### src/rtl/controlador_memoria_dados_pkg.sv
// Shared definitions for the two-port data-memory controller: state encoding,
// default memory depth and the address range test.
package memoria_pkg;

  localparam int unsigned PROF_PADRAO = 1600;

  typedef enum logic [2:0] {
    OCIOSO  = 3'd0,
    LEITURA = 3'd1,
    ESPERA  = 3'd2,
    ESCRITA = 3'd3,
    CONCLUI = 3'd4
  } estado_t;

  // Unsigned compare: any address with the top bit set is out of range too.
  function automatic logic fora_de_faixa(input logic [31:0] endr, input int unsigned prof);
    return endr >= 32'(prof);
  endfunction

endpackage

### src/rtl/controlador_memoria_dados_seletor_rr.sv
// Two-way round-robin picker: a lone request wins, a tie goes to the
// requester that was not granted last.
module seletor_rr (
  input  logic req0_i,
  input  logic req1_i,
  input  logic ultimo_i,
  output logic grant_o,
  output logic valid_o
);

  assign valid_o = req0_i | req1_i;
  assign grant_o = (req0_i & req1_i) ? ~ultimo_i : req1_i;

endmodule

### src/rtl/controlador_memoria_dados.sv
// Arbitrated controller giving two requesters access to one data memory.
// Every output is a register; the FSM state is exported on estado_o.
module controlador_memoria_dados
  import memoria_pkg::*;
#(
  parameter int unsigned PROF = PROF_PADRAO
) (
  input  logic        clock,
  input  logic        reset,
  input  logic        req_0,
  input  logic        esc_0,
  input  logic [31:0] end_0,
  input  logic [31:0] dadoEscrita_0,
  output logic        ack_0,
  output logic [31:0] dadoLido_0,
  output logic        erro_0,
  input  logic        req_1,
  input  logic        esc_1,
  input  logic [31:0] end_1,
  input  logic [31:0] dadoEscrita_1,
  output logic        ack_1,
  output logic [31:0] dadoLido_1,
  output logic        erro_1,
  output logic        memRead,
  output logic        memWrite,
  output logic [31:0] endereco,
  output logic [31:0] dadoEscrita,
  input  logic [31:0] dadoLido,
  output logic [2:0]  estado_o
);

  // Handshake: req_x stays high until the one-cycle ack_x pulse; the command
  // (esc/end/dadoEscrita) is captured in the OCIOSO cycle that grants it, and
  // dadoLido_x/erro_x are meaningful only while ack_x is high.
  estado_t            estado_q, estado_d;
  logic               ultimo_q, ultimo_d;
  logic               dono_q, dono_d;
  logic               mem_read_q, mem_read_d;
  logic               mem_write_q, mem_write_d;
  logic [31:0]        endereco_q, endereco_d;
  logic [31:0]        dado_escrita_q, dado_escrita_d;
  logic [1:0]         ack_q, ack_d;
  logic [1:0]         erro_q, erro_d;
  logic [1:0][31:0]   lido_q, lido_d;

  logic               grant, valid;
  logic               sel_esc;
  logic [31:0]        sel_end, sel_dado;

  seletor_rr u_seletor (
    .req0_i   (req_0),
    .req1_i   (req_1),
    .ultimo_i (ultimo_q),
    .grant_o  (grant),
    .valid_o  (valid)
  );

  assign sel_esc  = grant ? esc_1 : esc_0;
  assign sel_end  = grant ? end_1 : end_0;
  assign sel_dado = grant ? dadoEscrita_1 : dadoEscrita_0;

  always_comb begin
    estado_d       = estado_q;
    ultimo_d       = ultimo_q;
    dono_d         = dono_q;
    mem_read_d     = 1'b0;
    mem_write_d    = 1'b0;
    endereco_d     = endereco_q;
    dado_escrita_d = dado_escrita_q;
    ack_d          = 2'b00;
    erro_d         = 2'b00;
    lido_d         = lido_q;
    case (estado_q)
      OCIOSO: begin
        if (valid) begin
          dono_d   = grant;
          ultimo_d = grant;
          if (fora_de_faixa(sel_end, PROF)) begin
            estado_d       = CONCLUI;
            ack_d[grant]   = 1'b1;
            erro_d[grant]  = 1'b1;
            lido_d[grant]  = '0;
          end else if (sel_esc) begin
            estado_d       = ESCRITA;
            mem_write_d    = 1'b1;
            endereco_d     = sel_end;
            dado_escrita_d = sel_dado;
          end else begin
            estado_d       = LEITURA;
            mem_read_d     = 1'b1;
            endereco_d     = sel_end;
          end
        end
      end
      LEITURA: estado_d = ESPERA;
      // Memory data arrives one cycle after memRead, i.e. during ESPERA.
      ESPERA: begin
        estado_d       = CONCLUI;
        ack_d[dono_q]  = 1'b1;
        lido_d[dono_q] = dadoLido;
      end
      ESCRITA: begin
        estado_d      = CONCLUI;
        ack_d[dono_q] = 1'b1;
      end
      CONCLUI: estado_d = OCIOSO;
      default: estado_d = OCIOSO;
    endcase
  end

  always_ff @(posedge clock) begin
    if (reset) begin
      estado_q       <= OCIOSO;
      ultimo_q       <= 1'b1;
      dono_q         <= 1'b0;
      mem_read_q     <= 1'b0;
      mem_write_q    <= 1'b0;
      endereco_q     <= '0;
      dado_escrita_q <= '0;
      ack_q          <= 2'b00;
      erro_q         <= 2'b00;
      lido_q         <= '0;
    end else begin
      estado_q       <= estado_d;
      ultimo_q       <= ultimo_d;
      dono_q         <= dono_d;
      mem_read_q     <= mem_read_d;
      mem_write_q    <= mem_write_d;
      endereco_q     <= endereco_d;
      dado_escrita_q <= dado_escrita_d;
      ack_q          <= ack_d;
      erro_q         <= erro_d;
      lido_q         <= lido_d;
    end
  end

  assign memRead     = mem_read_q;
  assign memWrite    = mem_write_q;
  assign endereco    = endereco_q;
  assign dadoEscrita = dado_escrita_q;
  assign ack_0       = ack_q[0];
  assign ack_1       = ack_q[1];
  assign erro_0      = erro_q[0];
  assign erro_1      = erro_q[1];
  assign dadoLido_0  = lido_q[0];
  assign dadoLido_1  = lido_q[1];
  assign estado_o    = estado_q;

endmodule

### config.mk
export PLATFORM = ihp-sg13g2
export DESIGN_NAME = controlador_memoria_dados
export DESIGN_NICKNAME = d
export VERILOG_FILES = /design/src/rtl/controlador_memoria_dados_pkg.sv /design/src/rtl/controlador_memoria_dados_seletor_rr.sv /design/src/rtl/controlador_memoria_dados.sv
export SDC_FILE = /design/constraint.sdc
export NUM_CORES = 1
export LEC_CHECK = 0
export BUFFER_PORTS_ARGS = -buffer_cell sg13g2_buf_2
export CORE_ASPECT_RATIO = 0.7
export CORE_MARGIN = 20
export CORE_UTILIZATION = 35
export CTS_CLUSTER_DIAMETER = 80
export DETAILED_ROUTE_END_ITERATION = 10
export PLACE_DENSITY_LB_ADDON = 0.25
export SKIP_LAST_GASP = 1
export SLEW_MARGIN = 10
export SYNTH_ARGS = -nofsm -noshare
export SYNTH_HDL_FRONTEND = slang
export SYNTH_SLANG_ARGS = --single-unit
### constraint.sdc
create_clock -name clock -period 3.3 [get_ports clock]
set_input_delay 0.33 -clock clock [delete_from_list [all_inputs] [get_ports clock]]
set_output_delay 0.33 -clock clock [all_outputs]
set_load 0.02 [all_outputs]
==> impl_metrics.env, run 1 <==
export IMPL_arrival_ps=2070
export IMPL_synthFlopType="dfrbpq_1"
export IMPL_die_y_um=201
export IMPL_sw_frac_of_total_pct=16.7
export IMPL_clock_latency_ps=370
export IMPL_track_usage_pct=8.32
export IMPL_drc=0
export IMPL_crit_required_ps=3540
export IMPL_viasPerCell=5.24
export IMPL_wl_metal2_um=18200
export IMPL_drive_above_1_share_pct=27.9
export IMPL_grt_pass1_vias=7234
export IMPL_hold_buffers=0
export IMPL_nNetsFinal=1450
export IMPL_cp_max_fo=8
export IMPL_fin_crit_ps=1820
export IMPL_yosys_warnings=1
export IMPL_ioPinCount=303
export IMPL_dieArea_um2=54400
export IMPL_antenna_left=0
export IMPL_cts_clk_slew_worst_paths_ps=30
export IMPL_clock_power_share_pct=45.1
export IMPL_cts_buffers=49
export IMPL_syn_inst=777
export IMPL_layout_area_overhead_vs_synth_pct=40.7
export IMPL_vdd_drop_max_mv=3.90
export IMPL_cts_root_buf="buf_8"
export IMPL_cts_buffer_depth=3
export IMPL_tapCellCount=0
export IMPL_cts_sink_count=139
export IMPL_synth_top_cells_by_area="dfrbpq_1 52%, nor2b_1 7.6%, nand2_1 7.2%, mux2_1 6.1%, a22oi_1 5.4%"
export IMPL_setup_violations=0
export IMPL_firstDrtPassIters=4
export IMPL_place_worst_setup_slack_ps=1160
export IMPL_dp_hpwl_um=28800
export IMPL_worstSetupStartpointType="register"
export IMPL_clock_fmax_mhz=548
export IMPL_gp_congestion=0.627
export IMPL_tns_ps=0
export IMPL_wl_per_cell_um=27.1
export IMPL_cap_violations=0
export IMPL_portBuffers=302
export IMPL_grt_first_pass_wirelength_um=51700
export IMPL_cts_setup_buffers=0
export IMPL_synthDistinctLibCells=26
export IMPL_dr_wl_metal3_um=16600
export IMPL_fp_coreArea_um2=35600
export IMPL_slew_viol_final=0
export IMPL_gr_total_overflow=0
export IMPL_relSlewSlack_pct=80.8
export IMPL_die_w_um=270
export IMPL_worst_pin_slew_ps=481
export IMPL_period_share_pct=55.2
export IMPL_p_leak_nw=1180
export IMPL_criticalPathCategory="register to register"
export IMPL_p_int_mw=3.83
export IMPL_finalNonFillerCells=1293
export IMPL_initial_utilization_pct=36.5
export IMPL_antenna_cells=0
export IMPL_metal4_length_um=358
export IMPL_num_rows=41
export IMPL_p_sw_mw=0.769
export IMPL_hold_class="input port to register"
export IMPL_violations="fanout limit"
export IMPL_synth_seq_area_share_pct=52.4
export IMPL_via_count=6778
export IMPL_cts_tree="built"
export IMPL_hold_viol=0
export IMPL_postSynthAreaPerCell_um2=16.7
export IMPL_pwr_share_comb_pct=5.1
export IMPL_ys_ff_latch=139
export IMPL_routed_wl_um=35100
export IMPL_synth_top_area_share_pct=52.4
export IMPL_status="finished, violations left"
export IMPL_grt_max_degree=17
export IMPL_drt_iter0_markers=295
export IMPL_antenna_found_initial=0
export IMPL_rsz0062_at_grt="no"
export IMPL_powerDensity_nw_per_um2=251
export IMPL_setup_slack_ps=1480
export IMPL_h_tree_depth=5
export IMPL_drv_fanout=1
export IMPL_post_cts_resized=0
export IMPL_skew_ps=8.15
export IMPL_finalPower_mw=4.60
export IMPL_dpl_cell_count=1233
export IMPL_endpoint_kind="register"
export IMPL_synthesis_area_um2=13000
export IMPL_yosys_area_top_type="dfrbpq_1"
export IMPL_seqPwrFrac_pct=49.8
==> power by group through the flow <==
stage	Sequential, mW	Combinational, mW	Clock, mW
after floorplan	2.31	0.118	0
after global placement	2.31	0.229	0
after detailed placement	2.31	0.231	0
after CTS	2.29	0.232	2.11
after global routing	2.29	0.261	2.19
final	2.29	0.234	2.07
==> worst max-delay path: stages (launching register included) <==
cell and delay (ps):
dfrbpq_1 270, nor3_2 180, nand4_1 190, nor4_1 160, a21o_1 210, buf_1 230, buf_1 260, mux2_1 220
==> synth_stat cells, types with 2 or more instances <==
master / count
buf_1: 49
nor4_1: 11
buf_2: 8
and2_1: 22
inv_1: 5
dfrbpq_1: 139
a22oi_1: 65
a21oi_1: 47
nor4_2: 5
nand2b_1: 33
a221oi_1: 2
nor3_2: 4
nor3_1: 9
a21o_1: 2
nor2b_1: 109
nand4_1: 3
or3_1: 2
mux2_1: 44
buf_8: 4
nand2_1: 129
nor2_1: 7
buf_4: 7
o21ai_1: 67
or2_1: 2
==> path summary, 6_finish.rpt <==
path	slack, ps	to	cells after the start	start
worst max-delay path	1480	dadoEscrita[28]	7	estado_o[1]
worst min-delay path	180	dadoLido_0[27]	3	dadoLido[27]
worst max register to register	1480	dadoEscrita[28]	7	estado_o[1]
worst min register to register	270	endereco[29]	1	endereco[29]
==> per-stage QoR <==
step                hold slack, ps  area [um2]  utilization [%]
finish                         178       18300             51.3
global route                   157       18300             51.3
CTS                            150       18300             51.3
detailed placement             264       16700             46.9
global placement               263       16700             46.9
floorplan                      314       14000                -
==> cell type report <==
cell class / count / area [um2]
sequential: 139 / 6810
tie: 139 / 1010
clock buffer: 49 / 1500
clock inverter: 11 / 59.9
timing repair buffer: 386 / 3350
fill: 2099 / 17300
inverter: 5 / 27.2
multi-input combinational: 564 / 5530
==> layer usage <==
metal	track usage, %	share of wire (%)
Metal5	0	0
Metal4	0.0245	1.0
Metal3	14.2	47
Metal2	19.6	52
==> sequential cells by signal, summed over array words and instances, names as in the netlist <==
| name | flops |
|---|---|
| dadoLido_1 | 32 |
| erro_q | 2 |
| estado_o | 3 |
| ultimo_q | 1 |
| memWrite | 1 |
| dadoLido_0 | 32 |
| endereco | 32 |
| ack_q | 2 |
| dono_q | 1 |
| memRead | 1 |
| dadoEscrita | 32 |
==> cells in the final DEF (no fill, tap or decap) <==
| master | n |
|---|---|
| buf_2 | 302 |
| buf_16 | 16 |
| nor3_2 | 4 |
| nor2b_1 | 109 |
| nor2_1 | 7 |
| nor4_1 | 11 |
| a21o_1 | 2 |
| nor3_1 | 9 |
| tiehi | 139 |
| buf_8 | 33 |
| a21oi_1 | 47 |
| or2_1 | 2 |
| buf_1 | 84 |
| nand2b_1 | 33 |
| a221oi_1 | 2 |
| dfrbpq_1 | 139 |
| a22oi_1 | 65 |
| inv_1 | 16 |
| mux2_1 | 44 |
| nand4_1 | 3 |
| nor4_2 | 5 |
| o21ai_1 | 67 |
| or3_1 | 2 |
| nor2_2 | 1 |
| nand2_1 | 129 |
| and2_1 | 22 |
==> cell families (layout without fill, tap and decap cells) <==
kind of cell	count (synthesis)	count (layout)	share of synthesized area, %
AND/OR/NAND/NOR	337	337	22.6
flip-flops	139	139	52.4
buffers and inverters	73	451	5.01
multiplexers	44	44	6.14
AO/OA/AOI/OAI	183	183	13.8
other	1	139	0.0558
(Power assumes the default switching activity.)
==> run 2: changes to the inputs <==
==> constraint.sdc (replaced) <==
create_clock -name clock -period 1.6 [get_ports clock]
set_input_delay 0.16 -clock clock [delete_from_list [all_inputs] [get_ports clock]]
set_output_delay 0.16 -clock clock [all_outputs]
set_load 0.02 [all_outputs]
==> impl_metrics.env, run 2 (synthesis gave the netlist of run 1 again) <==
export IMPL_status="finished, violations left"
export IMPL_violations="fanout limit"
export IMPL_p_leak_nw=1150
export IMPL_hp_start="dadoLido[14]"
export IMPL_n_fill_cell=2069
export IMPL_ioPinCount=303
export IMPL_worst_pin_slew_ps=421
export IMPL_track_usage_pct=8.26
export IMPL_tapCellCount=0
export IMPL_multi_input_area_um2=5530
export IMPL_dp_hpwl_um=28600
export IMPL_drive_above_1_share_pct=29.1
export IMPL_grt_first_pass_wirelength_um=51200
export IMPL_fin_crit_ps=1410
export IMPL_dieArea_um2=54400
export IMPL_tns_ps=0
export IMPL_grt_pass1_vias=7308
export IMPL_setup_violations=0
export IMPL_layout_commonest_cell="buf_2"
export IMPL_via_count=6836
export IMPL_register_area_um2=6810
export IMPL_r2r_cells=7
export IMPL_die_w_um=270
export IMPL_die_y_um=201
export IMPL_finalPower_mw=9.52
export IMPL_drc=0
export IMPL_hold_end="dadoLido_1[14]"
export IMPL_criticalPathCategory="register to register"
export IMPL_slew_viol_final=0
export IMPL_gr_total_overflow=0
export IMPL_cts_root_buf="buf_8"
export IMPL_portBuffers=302
export IMPL_gp_congestion=0.628
export IMPL_antenna_cells=0
export IMPL_antenna_left=0
export IMPL_vdd_drop_max_mv=5.31
export IMPL_rrSetupSlack_ps=190
export IMPL_powerDensity_nw_per_um2=501
export IMPL_layout_area_overhead_vs_synth_pct=46.2
export IMPL_drv_fanout=1
export IMPL_worstSetupStartpointType="register"
export IMPL_nNetsFinal=1497
export IMPL_wl_per_cell_um=26.0
export IMPL_grt_max_degree=17
export IMPL_clock_fmax_mhz=710
export IMPL_cap_violations=0
export IMPL_relSlewSlack_pct=83.2
export IMPL_rsz0062_at_grt="no"
export IMPL_cp_max_fo=8
export IMPL_antenna_found_initial=0
export IMPL_num_rows=41
export IMPL_post_cts_resized=0
export IMPL_rr_endpoint="dadoEscrita[24]"
export IMPL_viasPerCell=5.10
export IMPL_hold_viol=0
export IMPL_skew_ps=5.85
export IMPL_hold_class="input port to register"
export IMPL_cts_sink_count=139
export IMPL_crit_required_ps=1850
export IMPL_firstDrtPassIters=4
export IMPL_cts_buffers=49
export IMPL_initial_utilization_pct=36.5
export IMPL_drt_iter0_markers=289
export IMPL_h_tree_depth=5
export IMPL_endpoint_kind="register"
export IMPL_hold_depth=3
export IMPL_period_share_pct=88.1
export IMPL_cts_buffer_depth=3
export IMPL_cts_clk_slew_worst_paths_ps=30
export IMPL_r2r_start="estado_o[0]"
export IMPL_fp_coreArea_um2=35600
export IMPL_clock_latency_ps=370
export IMPL_arrival_ps=1650
export IMPL_final_cell_mix="321 x buf_2, 139 x dfrbpq_1, 139 x tiehi"
export IMPL_cts_tree="built"
export IMPL_routed_wl_um=34800
[run 2: where the power goes]
part	internal, mW	total (mW)	switching (mW)
Combinational	0.240	0.536	0.296
Clock	2.98	4.26	1.28
Sequential	4.72	4.72	0.00467
Total	7.94	9.52	1.58
[run 2: cell type report]
cell class                      count  area share [%]
Sequential cell                   139            35.8
Clock buffer                       49            7.92
Multi-Input combinational cell    564            29.1
Tie cell                          139            5.31
Clock inverter                     11           0.315
Timing Repair Buffer              433            21.4
Inverter                            5           0.143
[run 2: worst max-delay path by stage]
stage,startpoint,endpoint,slack [ps],depth (start not counted)
after floorplan,estado_o[1],dadoEscrita[10],380,8
after global placement,end_1[28],endereco[20],40,8
after detailed placement,end_1[28],endereco[20],10,8
after CTS,estado_o[0],endereco[20],90,6
after global routing,estado_o[0],dadoEscrita[24],70,7
final,estado_o[0],dadoEscrita[24],190,7
[run 2: per-layer routing]
metal	vias up	global-route usage (%)	wire length, um
Metal1	3751	-	-
Metal2	3017	19.5	18300
Metal3	68	14.2	16100
Metal4	0	0	347
Metal5	-	0	0
[run 2: worst max-delay path: stages, from the launching register on]
cell	delay (ps)
dfrbpq_1	250
nor3_2	180
o21ai_1	170
nor3_1	130
a21o_1	180
buf_8	120
buf_8	90
mux2_1	170
[run 2: per-stage QoR]
stage | hold WS [ps] | std cells | setup WS [ps] | utilization, % | cell area, um2
5_1_grt | 0.703 | 1340 | 73.3 | 53.3 | 19000
4_1_cts | 1.49 | 1337 | 88.5 | 53.2 | 19000
2_1_floorplan | 301 | 915 | 377 | - | 14000
3_3_place_gp | 264 | 1255 | 38.4 | 47.8 | 17000
6_report | 14.8 | 1340 | 191 | 53.3 | 19000
3_5_place_dp | 265 | 1255 | 13.7 | 47.8 | 17000
[run 2: repair_timing]
item                                   4_1_cts  5_1_grt
hold buffers                                22        1
setup endpoints to repair                    0        9
endpoints found under the hold margin       33        2
setup buffers                                0        2
==> run 3: changes to the inputs <==
==> constraint.sdc (replaced) <==
create_clock -name clock -period 1.5 [get_ports clock]
set_input_delay 0.15 -clock clock [delete_from_list [all_inputs] [get_ports clock]]
set_output_delay 0.15 -clock clock [all_outputs]
set_load 0.02 [all_outputs]
==> impl_metrics.env, run 3 (synthesis gave the netlist of run 1 again) <==
export IMPL_critPathMostFrequentCell="nand2_1"
export IMPL_wl_per_cell_um=26.2
export IMPL_portBuffers=302
export IMPL_cts_clk_slew_worst_paths_ps=30
export IMPL_critPathLaunch="ultimo_q"
export IMPL_rr_endpoint="endereco[8]"
export IMPL_cts_tree="built"
export IMPL_worstSetupStartpointType="register"
export IMPL_violations="fanout limit"
export IMPL_layout_commonest_cell="buf_2"
export IMPL_dp_hpwl_um=29100
export IMPL_antenna_found_initial=0
export IMPL_finalNonFillerCells=1349
export IMPL_drc=0
export IMPL_ioPinCount=303
export IMPL_antenna_cells=0
export IMPL_cts_buffers=49
export IMPL_viasPerCell=5.09
export IMPL_arrival_ps=1580
export IMPL_hold_viol=0
export IMPL_p_leak_nw=1150
export IMPL_cts_root_buf="buf_8"
export IMPL_num_rows=41
export IMPL_finalPower_mw=10.2
export IMPL_routed_wl_um=35400
export IMPL_hold_class="input port to register"
export IMPL_cp_depth=8
export IMPL_cts_buffer_depth=3
export IMPL_h_tree_depth=5
export IMPL_gp_congestion=0.628
export IMPL_via_count=6866
export IMPL_status="finished, violations left"
export IMPL_initial_utilization_pct=36.5
export IMPL_r2r_start="ultimo_q"
export IMPL_slowest_stage="dfrbpq_1"
export IMPL_rsz0062_at_grt="no"
export IMPL_setup_violations=0
export IMPL_powerDensity_nw_per_um2=528
export IMPL_slew_viol_final=0
export IMPL_antenna_left=0
export IMPL_cp_top_family="buffers and inverters"
export IMPL_period_share_pct=89.3
export IMPL_grt_pass1_vias=7310
export IMPL_hold_depth=3
export IMPL_dpl_cell_count=1260
export IMPL_drive_above_1_share_pct=29.7
export IMPL_drt_iter0_markers=259
export IMPL_rrSetupSlack_ps=160
export IMPL_cp_max_fo=8
export IMPL_dieArea_um2=54400
export IMPL_cp_endpoint="endereco[8]"
export IMPL_r2r_cells=8
export IMPL_firstDrtPassIters=4
export IMPL_vdd_drop_max_mv=8.86
export IMPL_fp_coreArea_um2=35600
export IMPL_worst_pin_slew_ps=336
export IMPL_relSlewSlack_pct=86.6
export IMPL_final_cell_mix="321 x buf_2, 139 x dfrbpq_1, 139 x tiehi"
export IMPL_gr_total_overflow=0
export IMPL_criticalPathCategory="register to register"
export IMPL_nNetsFinal=1506
export IMPL_cap_violations=0
export IMPL_cts_sink_count=139
export IMPL_grt_first_pass_wirelength_um=51700
export IMPL_whs_ps=28.7
export IMPL_drv_fanout=1
export IMPL_critPathMaxStageDelay_ps=190
export IMPL_endpoint_kind="register"
export IMPL_layout_area_overhead_vs_synth_pct=47.9
export IMPL_fin_crit_ps=1340
export IMPL_crit_required_ps=1740
export IMPL_grt_max_degree=17
export IMPL_die_y_um=201
export IMPL_track_usage_pct=8.32
export IMPL_clock_latency_ps=370
export IMPL_clock_fmax_mhz=747
export IMPL_skew_ps=6.06
export IMPL_die_w_um=270
export IMPL_tapCellCount=0
export IMPL_crit_chain="nand2_1 > nand2_2 > buf_2 > buf_8 > buf_1 > nand2_1 > a21oi_1 > mux2_1"
export IMPL_worst_path_buf_inv=3
-- run 3: how the worst min path moves through the flow --
| stage | start | to | slack, ps |
|---|---|---|---|
| 2_1_floorplan | dadoLido[0] | dadoLido_0[0] | 290 |
| 3_3_place_gp | endereco[22] | endereco[22] | 260 |
| 3_5_place_dp | endereco[17] | endereco[17] | 260 |
| 4_1_cts | dadoLido[0] | dadoLido_0[0] | 2 |
| 5_1_grt | dadoLido[0] | dadoLido_0[0] | 8 |
| 6_report | dadoLido[24] | dadoLido_0[24] | 30 |
-- run 3: layout make-up --
type,count,area [um2]
Fill cell,2056,16400
Sequential cell,139,6810
Multi-Input combinational cell,564,5540
Timing Repair Buffer,442,4280
Clock buffer,49,1500
Tie cell,139,1010
Clock inverter,11,59.9
Inverter,5,27.2
-- run 3: metal layers --
layer   global-route usage, %  wire length (um)  vias up
Metal2                   19.4             18500     3027
Metal5                      0                 0        -
Metal1                      -                 -     3760
Metal3                   14.4             16500       79
Metal4                      0               438        0
-- run 3: worst reg2reg max path, stage delays in order (launching register included) --
cell and delay (ps):
dfrbpq_1 190, nand2_1 100, nand2_2 120, buf_2 160, buf_8 110, buf_1 190, nand2_1 100, a21oi_1 120
mux2_1 120
-- run 3: repair_timing --
action	4_1_cts	5_1_grt
hold buffers	27	0
hold endpoints to repair	42	0
setup buffers	0	2
endpoints found under the setup margin	0	45
gates resized for setup	0	1
-- run 3: per-stage QoR --
step / util (%) / setup WS, ps / setup TNS, ps / area, um2
after global routing: 54.0 / 23.1 / 0 / 19200
after CTS: 53.9 / 41.2 / 0 / 19200
final: 54.0 / 160 / 0 / 19200
after global placement: 48.2 / -66.2 / -1250 / 17200
after detailed placement: 48.2 / -27.8 / -477 / 17200
after floorplan: - / 277 / 0 / 14000
-- run 3: where the power goes --
group	switching, mW	internal [mW]
clock network	1.34	3.18
registers	0.00507	5.03
logic	0.320	0.275
